**src/rtl/mult_seq_ctrl.sv**
```systemverilog
// Sequential 2N x 2N multiplier: four N+1-bit signed partial products are issued to an
// external fixed-latency DSP slice, then shifted and summed as they return.

module mult_seq_slice #(
  parameter int N = 8
) (
  input  logic [2*N-1:0] op,
  input  logic           sel_hi,
  input  logic           sign,
  input  logic           en,
  output logic [N:0]     ext
);

  // Low halves are always magnitudes; only the high half carries the sign.
  always_comb begin
    ext = '0;
    if (en) begin
      if (sel_hi) ext = {sign & op[2*N-1], op[2*N-1:N]};
      else        ext = {1'b0, op[N-1:0]};
    end
  end

endmodule

module mult_seq_ctrl #(
  parameter int N   = 8,
  parameter int LAT = 2
) (
  input  logic           clk,
  input  logic           rst,
  input  logic           in_valid,
  output logic           in_ready,
  input  logic           in_sign,
  input  logic [2*N-1:0] in_a,
  input  logic [2*N-1:0] in_b,
  output logic           out_valid,
  input  logic           out_ready,
  output logic [4*N-1:0] out_p,
  output logic           dsp_valid,
  output logic [N:0]     dsp_a,
  output logic [N:0]     dsp_b,
  input  logic [2*N+1:0] dsp_p
);

  typedef enum logic [1:0] {IDLE, ISSUE, DRAIN, DONE} state_t;

  typedef struct packed {
    logic           sign;
    logic [2*N-1:0] a;
    logic [2*N-1:0] b;
  } req_t;

  state_t state, state_nxt;
  req_t   req_q;
  logic [1:0]     k;
  logic [4*N-1:0] acc;
  logic [4*N-1:0] pp_ext;
  logic [4*N-1:0] pp_sh;
  logic [4*N-1:0] acc_nxt;
  logic           accept;
  logic           emerge;
  logic [1:0]     emerge_k;
  logic           last_in;

  // Tag pipeline: index 0 is the live issue, index LAT lines up with dsp_p.
  logic [LAT:1]      vld_q;
  logic [LAT:1][1:0] k_q;
  logic [LAT:0]      vld_pipe;
  logic [LAT:0][1:0] k_pipe;

  assign vld_pipe = {vld_q, dsp_valid};
  assign k_pipe   = {k_q, k};
  assign emerge   = vld_pipe[LAT];
  assign emerge_k = k_pipe[LAT];
  assign last_in  = emerge && (emerge_k == 2'd3);

  assign in_ready  = (state == IDLE) && !rst;
  assign accept    = in_valid && in_ready;
  assign dsp_valid = (state == ISSUE);
  assign out_valid = (state == DONE);

  // Operand slice selection: k[1] picks the A half, k[0] picks the B half.
  logic [1:0][2*N-1:0] ops;
  logic [1:0]          sel;
  logic [1:0][N:0]     ext;

  assign ops[0] = req_q.a;
  assign ops[1] = req_q.b;
  assign sel[0] = k[1];
  assign sel[1] = k[0];

  for (genvar g = 0; g < 2; g++) begin : g_slice
    mult_seq_slice #(.N(N)) u_slice (
      .op     (ops[g]),
      .sel_hi (sel[g]),
      .sign   (req_q.sign),
      .en     (dsp_valid),
      .ext    (ext[g])
    );
  end

  assign dsp_a = ext[0];
  assign dsp_b = ext[1];

  assign pp_ext = {{(2*N-2){dsp_p[2*N+1]}}, dsp_p};

  always_comb begin
    pp_sh = pp_ext;
    case (emerge_k)
      2'd0:       pp_sh = pp_ext;
      2'd1, 2'd2: pp_sh = pp_ext << N;
      default:    pp_sh = pp_ext << (2*N);
    endcase
    acc_nxt = acc + pp_sh;
  end

  always_comb begin
    state_nxt = state;
    case (state)
      IDLE:    if (accept)    state_nxt = ISSUE;
      ISSUE:   if (k == 2'd3) state_nxt = DRAIN;
      DRAIN:   if (last_in)   state_nxt = DONE;
      DONE:    if (out_ready) state_nxt = IDLE;
      default:                state_nxt = IDLE;
    endcase
  end

  always_ff @(posedge clk) begin
    if (rst) begin
      state <= IDLE;
      k     <= '0;
      vld_q <= '0;
      k_q   <= '0;
      acc   <= '0;
      out_p <= '0;
      req_q <= '0;
    end else begin
      state <= state_nxt;
      k     <= (state == ISSUE) ? k + 2'd1 : 2'd0;
      vld_q <= vld_pipe[LAT-1:0];
      k_q   <= k_pipe[LAT-1:0];
      if (accept) begin
        req_q <= '{sign: in_sign, a: in_a, b: in_b};
        acc   <= '0;
      end else if (emerge) begin
        acc <= acc_nxt;
      end
      if ((state == DRAIN) && last_in) out_p <= acc_nxt;
    end
  end

endmodule

```
**config.mk**
```make
export PLATFORM = ihp-sg13g2
export DESIGN_NAME = mult_seq_ctrl
export DESIGN_NICKNAME = d
export VERILOG_FILES = /design/src/rtl/mult_seq_ctrl.sv
export SDC_FILE = /design/constraint.sdc
export NUM_CORES = 1
export LEC_CHECK = 0
export BUFFER_PORTS_ARGS = -buffer_cell sg13g2_buf_1
export CELL_PAD_IN_SITES_DETAIL_PLACEMENT = 0
export CELL_PAD_IN_SITES_GLOBAL_PLACEMENT = 2
export CORE_ASPECT_RATIO = 0.5
export CORE_MARGIN = 20
export CORE_UTILIZATION = 40
export CTS_BUF_LIST = sg13g2_buf_8 sg13g2_buf_16
export DETAILED_ROUTE_END_ITERATION = 6
export GPL_TIMING_DRIVEN = 0
export HOLD_SLACK_MARGIN = 0.15
export PLACE_DENSITY = 0.95
export RECOVER_POWER = 25
export SYNTH_ARGS = -nofsm -noshare
export SYNTH_HDL_FRONTEND = slang
export SYNTH_SLANG_ARGS = --single-unit
```
**constraint.sdc**
```tcl
create_clock -name clk -period 5.4 [get_ports clk]
set_input_delay 0.27 -clock clk [delete_from_list [all_inputs] [get_ports clk]]
set_output_delay 0.27 -clock clk [all_outputs]
set_load 0.03 [all_outputs]
```
==> flow_summary.ini, run 1 <==
[route]
drc_errors = 0
via_cell_ratio = 5.58
drt-wirelength-per-cell_um = 26.5
drtAntennaViolNets = 0
initialDrtViolationCount = 344
drtPass1Iterations = 5
drt_wl_total_um = 33000
via_count = 6946

[setup_path]
crit_required_ns = 5.57
path_max_fanout = 8
crit_path_end_kind = register
cp_data_arrival_time_ns = 3.37
worstSetupPathType = register to register
start_kind = register

[status]
outcome = finished, violations left
failed_checks = max-fanout violations

[final_layout]
antennaDiodeCount = 0
area_delta_synth_final_pct = 23.7
finish.net_count = 1297
share_of_post_route_cells_with_drive_strength_above_1_pct = 4.02

[placement]
hpwl_um = 26600
dpl_worst_slack_ns = 2.23
gp_routability_congestion = 0.507
count_of_buffers_from_port_buffering = 98

[cts]
clock_path_buffers = 2
cts.clk_slew.worst_paths_ns = 0.03
tritoncts = built
clock_buffer_count_from_cts = 17
numClockSinks = 107
clk_root_buffer_cell = buf_8
post_cts_hold_buffer_count = 33
clk_latency_ns = 0.30
cts-htree-levels = 4
cts_resized = 0
post-cts-setup-buffer-count = 0

[timing]
post-route-worst-setup-slack_ns = 2.20
timing.final.crit_share_pct = 59.3
finalCriticalPeriod_ns = 3.20
hold_violations = 0
max_fanout_violation_count = 1
grt_setup_unrepaired = no
whs_ns = 0.243
final_max_slew_viol_count = 0
setup_tns_ns = 0
finClkSkew_ns = 0.00521
max_freq_mhz = 312
least_margin_pin_slew_ns = 0.352
setup_viol = 0
slew-limit-headroom_pct = 86.0

[global_route]
grt_antenna_before_repair = 0
overflow = 0
grt_busiest_layer = Metal2
gr-usage-metal2_pct = 21.1
grt_use_metal3_pct = 14.6
gr-usage-all-layers_pct = 8.75
global_route.usage.metal4_pct = 0
grt_max_degree = 17
wire_length_of_the_first_global_routing_pass_um = 50600
grt_pass1_vias = 7297

[die]
initial_core_util_pct = 41.3
floorplan.die.height_um = 168
die_w_um = 297
floorplan.core_area_sq_mm = 0.0320
design.die.area_sq_mm = 0.0500
design.portCount = 108
rows = 33
well_tap_count = 0

[synthesis]
synth.cell_area_sq_mm = 0.0132
post_synth_main_area_contributors = dfrbpq_1, nand2_1, xnor2_1, nor2_1, o21ai_1
synth-seq-cells = 107
commonest_register_cell_after_synthesis = dfrbpq_1
yosysWarningCount = 1
synthCells = 940
synth.avg_cell_area_sq_um = 14.0
synth_top_cell_by_area = dfrbpq_1
sequential_area_share_after_synthesis_pct = 39.7
synth_cell_type_count = 35
synthDominantCellAreaShare_pct = 39.7

[pwr]
power.ir.vdd_worst_uv = 1820
static-leakage-power_nw = 1050
report.power.total_mw = 2.02
p_per_area_mw_per_mm2 = 123

[hold_path]
holdCritPathClass = input pin to register

[run]
drv.max_cap_violation_count = 0
==> power breakdown <==
group          internal [mW]  switching [mW]
combinational         0.0826           0.120
sequential              1.10         0.00852
clock                  0.447           0.253
==> Yosys cell counts, types with 14 or more instances <==
cell type and n:
a21oi_1 71, a221oi_1 17, a22oi_1 18, and2_1 19
buf_1 60, dfrbpq_1 107, inv_1 36, nand2_1 160
nand2b_1 32, nand3_1 14, nor2_1 111, nor2b_1 22
nor3_1 27, o21ai_1 75, xnor2_1 57, xor2_1 15
==> sequential cells by signal, summed over array words and instances (netlist names) <==
signal	flops
acc	32
emerge_k	2
k	2
k_pipe	2
ops	32
out_p	32
req_q	1
state	2
vld_q	2
==> layout by cell type (no fill, tap or decap), types with 17 or more instances in the layout <==
cell type,n
a21oi_1,71
a221oi_1,17
a22oi_1,18
and2_1,19
buf_1,204
buf_16,19
dfrbpq_1,107
dlygate4sd3_1,33
inv_1,41
nand2_1,160
nand2b_1,32
nor2_1,111
nor2b_1,22
nor3_1,27
o21ai_1,75
tiehi,107
xnor2_1,57
==> path summary, 6_finish.rpt <==
kind / from / endpoint / slack (ns) / depth (start not counted)
setup / recovery: emerge_k[1] / acc[27] / 2.20 / 18
hold / removal: out_ready / state[0] / 0.24 / 4
setup reg to reg: emerge_k[1] / acc[27] / 2.20 / 18
hold reg to reg: vld_q[1] / vld_q[2] / 0.26 / 1
==> cell type report <==
cell class | count | area [sq um]
inverters | 37 | 203
flip-flops and latches | 107 | 5240
fillers | 1936 | 15700
tie cells | 107 | 777
clock inverters | 5 | 27.2
multi-input cells | 712 | 6790
repair buffers | 177 | 1580
plain buffers | 83 | 945
clock buffers | 17 | 749
==> layer usage <==
layer | part of all wire (%) | vias to the layer above | wire length (um)
Metal1 | - | 3676 | -
Metal2 | 51 | 3108 | 16900
Metal3 | 46 | 155 | 15100
Metal5 | 0.097 | - | 32
Metal4 | 2.8 | 7 | 919
==> kinds of logic after synthesis <==
group | after synthesis | share of synthesized area (%)
flip-flops | 107 | 39.7
AO/OA/AOI/OAI | 197 | 15.0
AND/OR/NAND/NOR | 426 | 26.2
buffers and inverters | 120 | 8.71
multiplexers | 17 | 2.39
other | 1 | 0.0550
XOR/XNOR | 72 | 7.92
==> per-stage QoR <==
step,util (%),area (sq um),std cells
finish,51.0,16300,1245
global route,51.0,16300,1245
CTS,51.0,16300,1245
detailed placement,46.9,15000,1190
global placement,45.9,14700,1144
floorplan,-,14000,1046
==> worst max-delay path, cell delays in order, from the launching register on <==
cell      delay (ns)
dfrbpq_1        0.21
buf_16          0.09
buf_1           0.19
buf_8           0.13
buf_1           0.20
buf_1           0.14
buf_1           0.19
a21oi_1         0.12
a21oi_1         0.29
a21oi_1         0.14
a21oi_1         0.21
a21o_2          0.19
and2_1          0.09
buf_1           0.13
a21o_1          0.13
o21ai_1         0.08
a221oi_1        0.20
xnor2_1         0.22
a21oi_1         0.10
Power figures use the tool's default switching activity.
==> run 2: changes to the inputs <==
--- a/config.mk
+++ b/config.mk
@@ -10,12 +10,12 @@
 export CELL_PAD_IN_SITES_GLOBAL_PLACEMENT = 2
 export CORE_ASPECT_RATIO = 0.5
 export CORE_MARGIN = 20
-export CORE_UTILIZATION = 40
+export CORE_UTILIZATION = 37
 export CTS_BUF_LIST = sg13g2_buf_8 sg13g2_buf_16
 export DETAILED_ROUTE_END_ITERATION = 6
 export GPL_TIMING_DRIVEN = 0
 export HOLD_SLACK_MARGIN = 0.15
-export PLACE_DENSITY = 0.95
+export PLACE_DENSITY = 0.93
 export RECOVER_POWER = 25
 export SYNTH_ARGS = -nofsm -noshare
 export SYNTH_HDL_FRONTEND = slang
==> constraint.sdc (replaced) <==
create_clock -name clk -period 3.1 [get_ports clk]
set_input_delay 0.155 -clock clk [delete_from_list [all_inputs] [get_ports clk]]
set_output_delay 0.155 -clock clk [all_outputs]
set_load 0.03 [all_outputs]
==> run 2 against run 1 <==
The run still ends with max-fanout violations unresolved. Core utilization shrank 3.1 points. Global-route usage shrank 0.60 points. Setup slack lost 2.0 ns. Critical path depth grew 1. Largest cell class unchanged. Sequential share of layout area shrank 0.27 points. Via count is the same. Critical path type unchanged.
==> flow_summary.ini, run 2 (synthesized netlist as in run 1, its figures left out) <==
[status]
outcome = finished, violations left
failed_checks = max-fanout violations

[die]
die_w_um = 307
initial_core_util_pct = 38.5
well_tap_count = 0
design.portCount = 108
floorplan.core_area_sq_mm = 0.0343
design.die.area_sq_mm = 0.0533
floorplan.die.height_um = 174
rows = 34

[global_route]
gr-usage-all-layers_pct = 8.14
gr-usage-metal2_pct = 19.7
global_route.usage.metal4_pct = 0.0799
grt_max_degree = 17
grt_busiest_layer = Metal2
grt_use_metal3_pct = 13.4
grt_antenna_before_repair = 0
wire_length_of_the_first_global_routing_pass_um = 50200
grt_pass1_vias = 7190
overflow = 0

[route]
drt-wirelength-per-cell_um = 26.2
drc_errors = 0
drtPass1Iterations = 4
via_cell_ratio = 5.53
initialDrtViolationCount = 315
drt_wl_total_um = 32900
via_count = 6946
drtAntennaViolNets = 0

[setup_path]
crit_required_ns = 3.27
critPathMaxStageDelay_ns = 0.25
cp_data_arrival_time_ns = 3.11
critPathBufInv = 6
worstSetupPathType = register to register
start_kind = register
critical-path-top-delay-family = compound AO/OA/AOI/OAI gates
slowest_stage_cell_cp = dfrbpq_1
path_max_fanout = 8
cells_along_the_critical_path = buf_8 > buf_1 > nor2_1 > buf_16 > buf_2 > a221oi_1 > buf_2 > xnor2_1 > nand4_1 > o21ai_1 > a221oi_1 > a21oi_2 > nand4_1 > a221oi_1 > buf_2 > or2_1 > nand4_1 > a21o_1 > a21oi_2
crit_path_end_kind = register

[timing]
max_freq_mhz = 341
setup_viol = 0
timing.final.crit_share_pct = 94.6
final_max_slew_viol_count = 0
finClkSkew_ns = 0.00508
max_fanout_violation_count = 1
slew-limit-headroom_pct = 85.6
grt_setup_unrepaired = no
least_margin_pin_slew_ns = 0.361
finalCriticalPeriod_ns = 2.93
hold_violations = 0

[final_layout]
most_common_library_cell_in_the_layout_ignoring_fill_and_taps = buf_1
finish.net_count = 1308
post_layout_nonfiller_instances = 1256
final_cell_mix = buf_1, nand2_1, nor2_1
share_of_post_route_cells_with_drive_strength_above_1_pct = 4.94
finalCoreUtilization_pct = 48.0
fillerInstances = 2117
area_delta_synth_final_pct = 24.8
antennaDiodeCount = 0

[placement]
gp_routability_congestion = 0.503
count_of_buffers_from_port_buffering = 98
hpwl_um = 26800
dp_cells = 1190

[cts]
clock_path_buffers = 2
cts-htree-levels = 4
clock_buffer_count_from_cts = 17
cts.clk_slew.worst_paths_ns = 0.03
clk_latency_ns = 0.30
numClockSinks = 107
clk_root_buffer_cell = buf_8
tritoncts = built

[pwr]
static-leakage-power_nw = 1190
power.ir.vdd_worst_uv = 3540
p_per_area_mw_per_mm2 = 214

[hold_path]
holdCritPathClass = input pin to register

[run]
drv.max_cap_violation_count = 0
## run 2: cell type report
type	instances	area (sq um)	share of cell area, %
multi-input cells	712	6810	41.4
flip-flops and latches	107	5240	31.8
repair buffers	188	1710	10.4
plain buffers	83	945	5.74
tie cells	107	777	4.72
clock buffers	17	749	4.55
inverters	37	203	1.23
clock inverters	5	27.2	0.165
## run 2: path summary, 6_finish.rpt
check | startpoint | end | slack, ns | cells after the start
worst max-delay path | emerge_k[0] | acc[30] | 0.17 | 19
worst min-delay path | rst | out_p[25] | 0.21 | 3
worst max register to register | emerge_k[0] | acc[30] | 0.17 | 19
worst min register to register | k_pipe[3] | emerge_k[1] | 0.26 | 1
## run 2: worst min-delay path, cell delays in order
cell	delay [ns]
buf_1	0.13
buf_1	0.14
nor3_1	0.06
## run 2: layer usage
| layer | routed length (um) | up-vias |
|---|---|---|
| Metal1 | - | 3695 |
| Metal2 | 17500 | 3121 |
| Metal3 | 14700 | 128 |
| Metal4 | 698 | 2 |
| Metal5 | 24 | - |
## run 2: what timing repair did
action                                  CTS  global route
hold buffers                             36             0
endpoints found under the setup margin    7            14
hold endpoints to repair                 36             0
gates cloned                              0             0
setup buffers                             2             6
pin swaps                                 2             7
resized for setup                         2             5
## run 2: where the power goes
| part | switching [mW] | internal [mW] |
|---|---|---|
| Clock | 0.436 | 0.778 |
| Combinational | 0.211 | 0.149 |
| Sequential | 0.0151 | 1.92 |
## run 2: metrics by stage
stage / power, mW / worst slack (ns) / setup TNS (ns) / hold WS [ns] / instance area, sq um
after floorplan: 2.18 / 0.833 / 0 / 0.246 / 14000
after global placement: 2.26 / 0.313 / 0 / 0.249 / 14700
after detailed placement: 2.28 / -0.136 / -0.588 / 0.251 / 15000
after CTS: 3.53 / 0.0209 / 0 / 0.179 / 16400
after global routing: 3.63 / 0.0295 / 0 / 0.206 / 16500
final: 3.51 / 0.166 / 0 / 0.209 / 16500
==> run 3: changes to the inputs <==
==> constraint.sdc (replaced) <==
create_clock -name clk -period 2.8 [get_ports clk]
set_input_delay 0.14 -clock clk [delete_from_list [all_inputs] [get_ports clk]]
set_output_delay 0.14 -clock clk [all_outputs]
set_load 0.03 [all_outputs]
==> run 3 against run 2 <==
The flow still finishes with violations (max-fanout violations). Cell area increased by 1.3%. Routed wire length increased by 1.2%. Register-to-register slack got worse by 0.04 ns. Via count increased by 1.8%. Die area unchanged. Clock skew barely moved. Critical path depth shrank 1. Core utilization increased by 0.64 points. Maximum frequency increased by 9.6%. Global-route usage is essentially flat. Worst hold slack worse by 0.028 ns. Critical endpoint unchanged. Largest cell class unchanged.
==> flow_summary.ini, run 3 (synthesized netlist as in run 1, its figures left out) <==
[timing]
hold_violations = 0
setup_tns_ns = 0
whs_ns = 0.182
timing.final.crit_share_pct = 95.6
least_margin_pin_slew_ns = 0.345
finalCriticalPeriod_ns = 2.68
final_max_slew_viol_count = 0
max_fanout_violation_count = 1
max_freq_mhz = 373
finClkSkew_ns = 0.00516
slew-limit-headroom_pct = 86.2
setup_viol = 0

[global_route]
wire_length_of_the_first_global_routing_pass_um = 50500
overflow = 0
grt_pass1_vias = 7239
grt_max_degree = 17
gr-usage-all-layers_pct = 8.19
grt_antenna_before_repair = 0

[final_layout]
finalCoreUtilization_pct = 48.6
most_common_library_cell_in_the_layout_ignoring_fill_and_taps = buf_1
fillerInstances = 2121
regArea_sq_mm = 0.00525
final_cell_mix = buf_1, nand2_1, nor2_1
cell_area_after_layout_sq_mm = 0.0167
antennaDiodeCount = 0
finish.net_count = 1328
multi_input_area_sq_mm = 0.00682
share_of_post_route_cells_with_drive_strength_above_1_pct = 5.72
area_delta_synth_final_pct = 26.4

[pwr]
p_per_area_mw_per_mm2 = 234
report.power.total_mw = 3.90
static-leakage-power_nw = 1170
power.ir.vdd_worst_uv = 4140

[setup_path]
regToRegStartpoint = emerge_k[1]
slowest_stage_cell_cp = dfrbpq_2
crit_required_ns = 2.97
critPathMaxStageDelay_ns = 0.20
crit_path_end_kind = register
worstSetupPathType = register to register
cells_along_the_critical_path = buf_16 > buf_8 > buf_8 > buf_8 > mux2_1 > a22oi_1 > and3_1 > nand4_1 > o21ai_1 > a221oi_1 > a21oi_2 > nand4_1 > a221oi_1 > buf_2 > or2_1 > nand4_1 > a21o_1 > a21oi_2
crit_start = emerge_k[1]
critical_path_capture_point = acc[30]
cp_data_arrival_time_ns = 2.85
path_max_fanout = 8
start_kind = register
r2r_path_end = acc[30]
ff2ff_path_depth = 18
r2r_setup_slack_ns = 0.12

[route]
route.metal3.wl_um = 14800
drc_errors = 0
via_count = 7070
via_cell_ratio = 5.54
drtAntennaViolNets = 0
wl_metal4_um = 865
drt-wirelength-per-cell_um = 26.1
initialDrtViolationCount = 371
wl_metal2_um = 17600
drt_wl_total_um = 33300
drtPass1Iterations = 4

[status]
outcome = finished, violations left
failed_checks = max-fanout violations

[cts]
clock_buffer_count_from_cts = 17
clk_latency_ns = 0.30
clock_path_buffers = 2
tritoncts = built
clk_root_buffer_cell = buf_8
cts.clk_slew.worst_paths_ns = 0.03
numClockSinks = 107
cts-htree-levels = 4

[die]
floorplan.die.height_um = 174
well_tap_count = 0
die_w_um = 307
floorplan.core_area_sq_mm = 0.0343
design.portCount = 108
initial_core_util_pct = 38.5
design.die.area_sq_mm = 0.0533
rows = 34

[placement]
count_of_buffers_from_port_buffering = 98
hpwl_um = 26800
placement.cell_area_sq_mm = 0.0150
gp_routability_congestion = 0.503

[hold_path]
holdCritPathClass = input pin to register
worst_hold_path.num_cells = 3

[run]
drv.max_cap_violation_count = 0
run 3: changes by cell type in the layout (fill, tap and decap cells not counted), sizes merged:
cell,previous run,this run
buf,252,272
run 3: power by group:
part | switching [mW] | internal [mW]
clock network | 0.485 | 0.862
logic | 0.237 | 0.171
registers | 0.0166 | 2.13
total | 0.739 | 3.16
run 3: per-layer routing:
layer   up-vias  share of wire (%)  track usage (%)
Metal5        -                  0                0
Metal4        0                2.6            0.160
Metal3      155                 45             13.5
Metal2     3178                 53             19.7
Metal1     3737                  -                -
run 3: repair_timing:
| action | in CTS | in global routing |
|---|---|---|
| hold buffers | 36 | 0 |
| pin swaps | 11 | 23 |
| setup buffers | 10 | 20 |
| hold endpoints to repair | 36 | 0 |
| setup endpoints to repair | 23 | 19 |
| resized for setup | 11 | 14 |
run 3: area by class of cell:
class,instances,share of cell area [%]
plain buffers,81,5.65
clock buffers,17,4.49
clock inverters,5,0.163
inverters,37,1.22
multi-input cells,712,40.9
flip-flops and latches,107,31.5
tie cells,107,4.66
repair buffers,210,11.5
run 3: worst min-delay path by stage:
stage	start	end	slack, ns
after floorplan	in_a[0]	ops[0]	0.24
after global placement	k_pipe[2]	emerge_k[0]	0.25
after detailed placement	k_pipe[3]	emerge_k[1]	0.25
after CTS	dsp_p[0]	acc[0]	0.16
after global routing	dsp_p[0]	acc[0]	0.19
final	rst	out_p[25]	0.18
run 3: through the flow:
stage               std cells  worst slack [ns]
detailed placement       1190            -0.436
global placement         1144            0.0133
global route             1276           -0.0110
CTS                      1257         0.0000975
finish                   1276             0.122
floorplan                1046             0.533
run 3: worst max-delay path, delay by kind of cell (launching register included):
family | cells | cell delay [ns]
AND/OR/NAND/NOR | 5 | 0.81
AO/OA/AOI/OAI | 7 | 0.90
multiplexers | 1 | 0.17
buffers and inverters | 5 | 0.46
flip-flops | 1 | 0.20
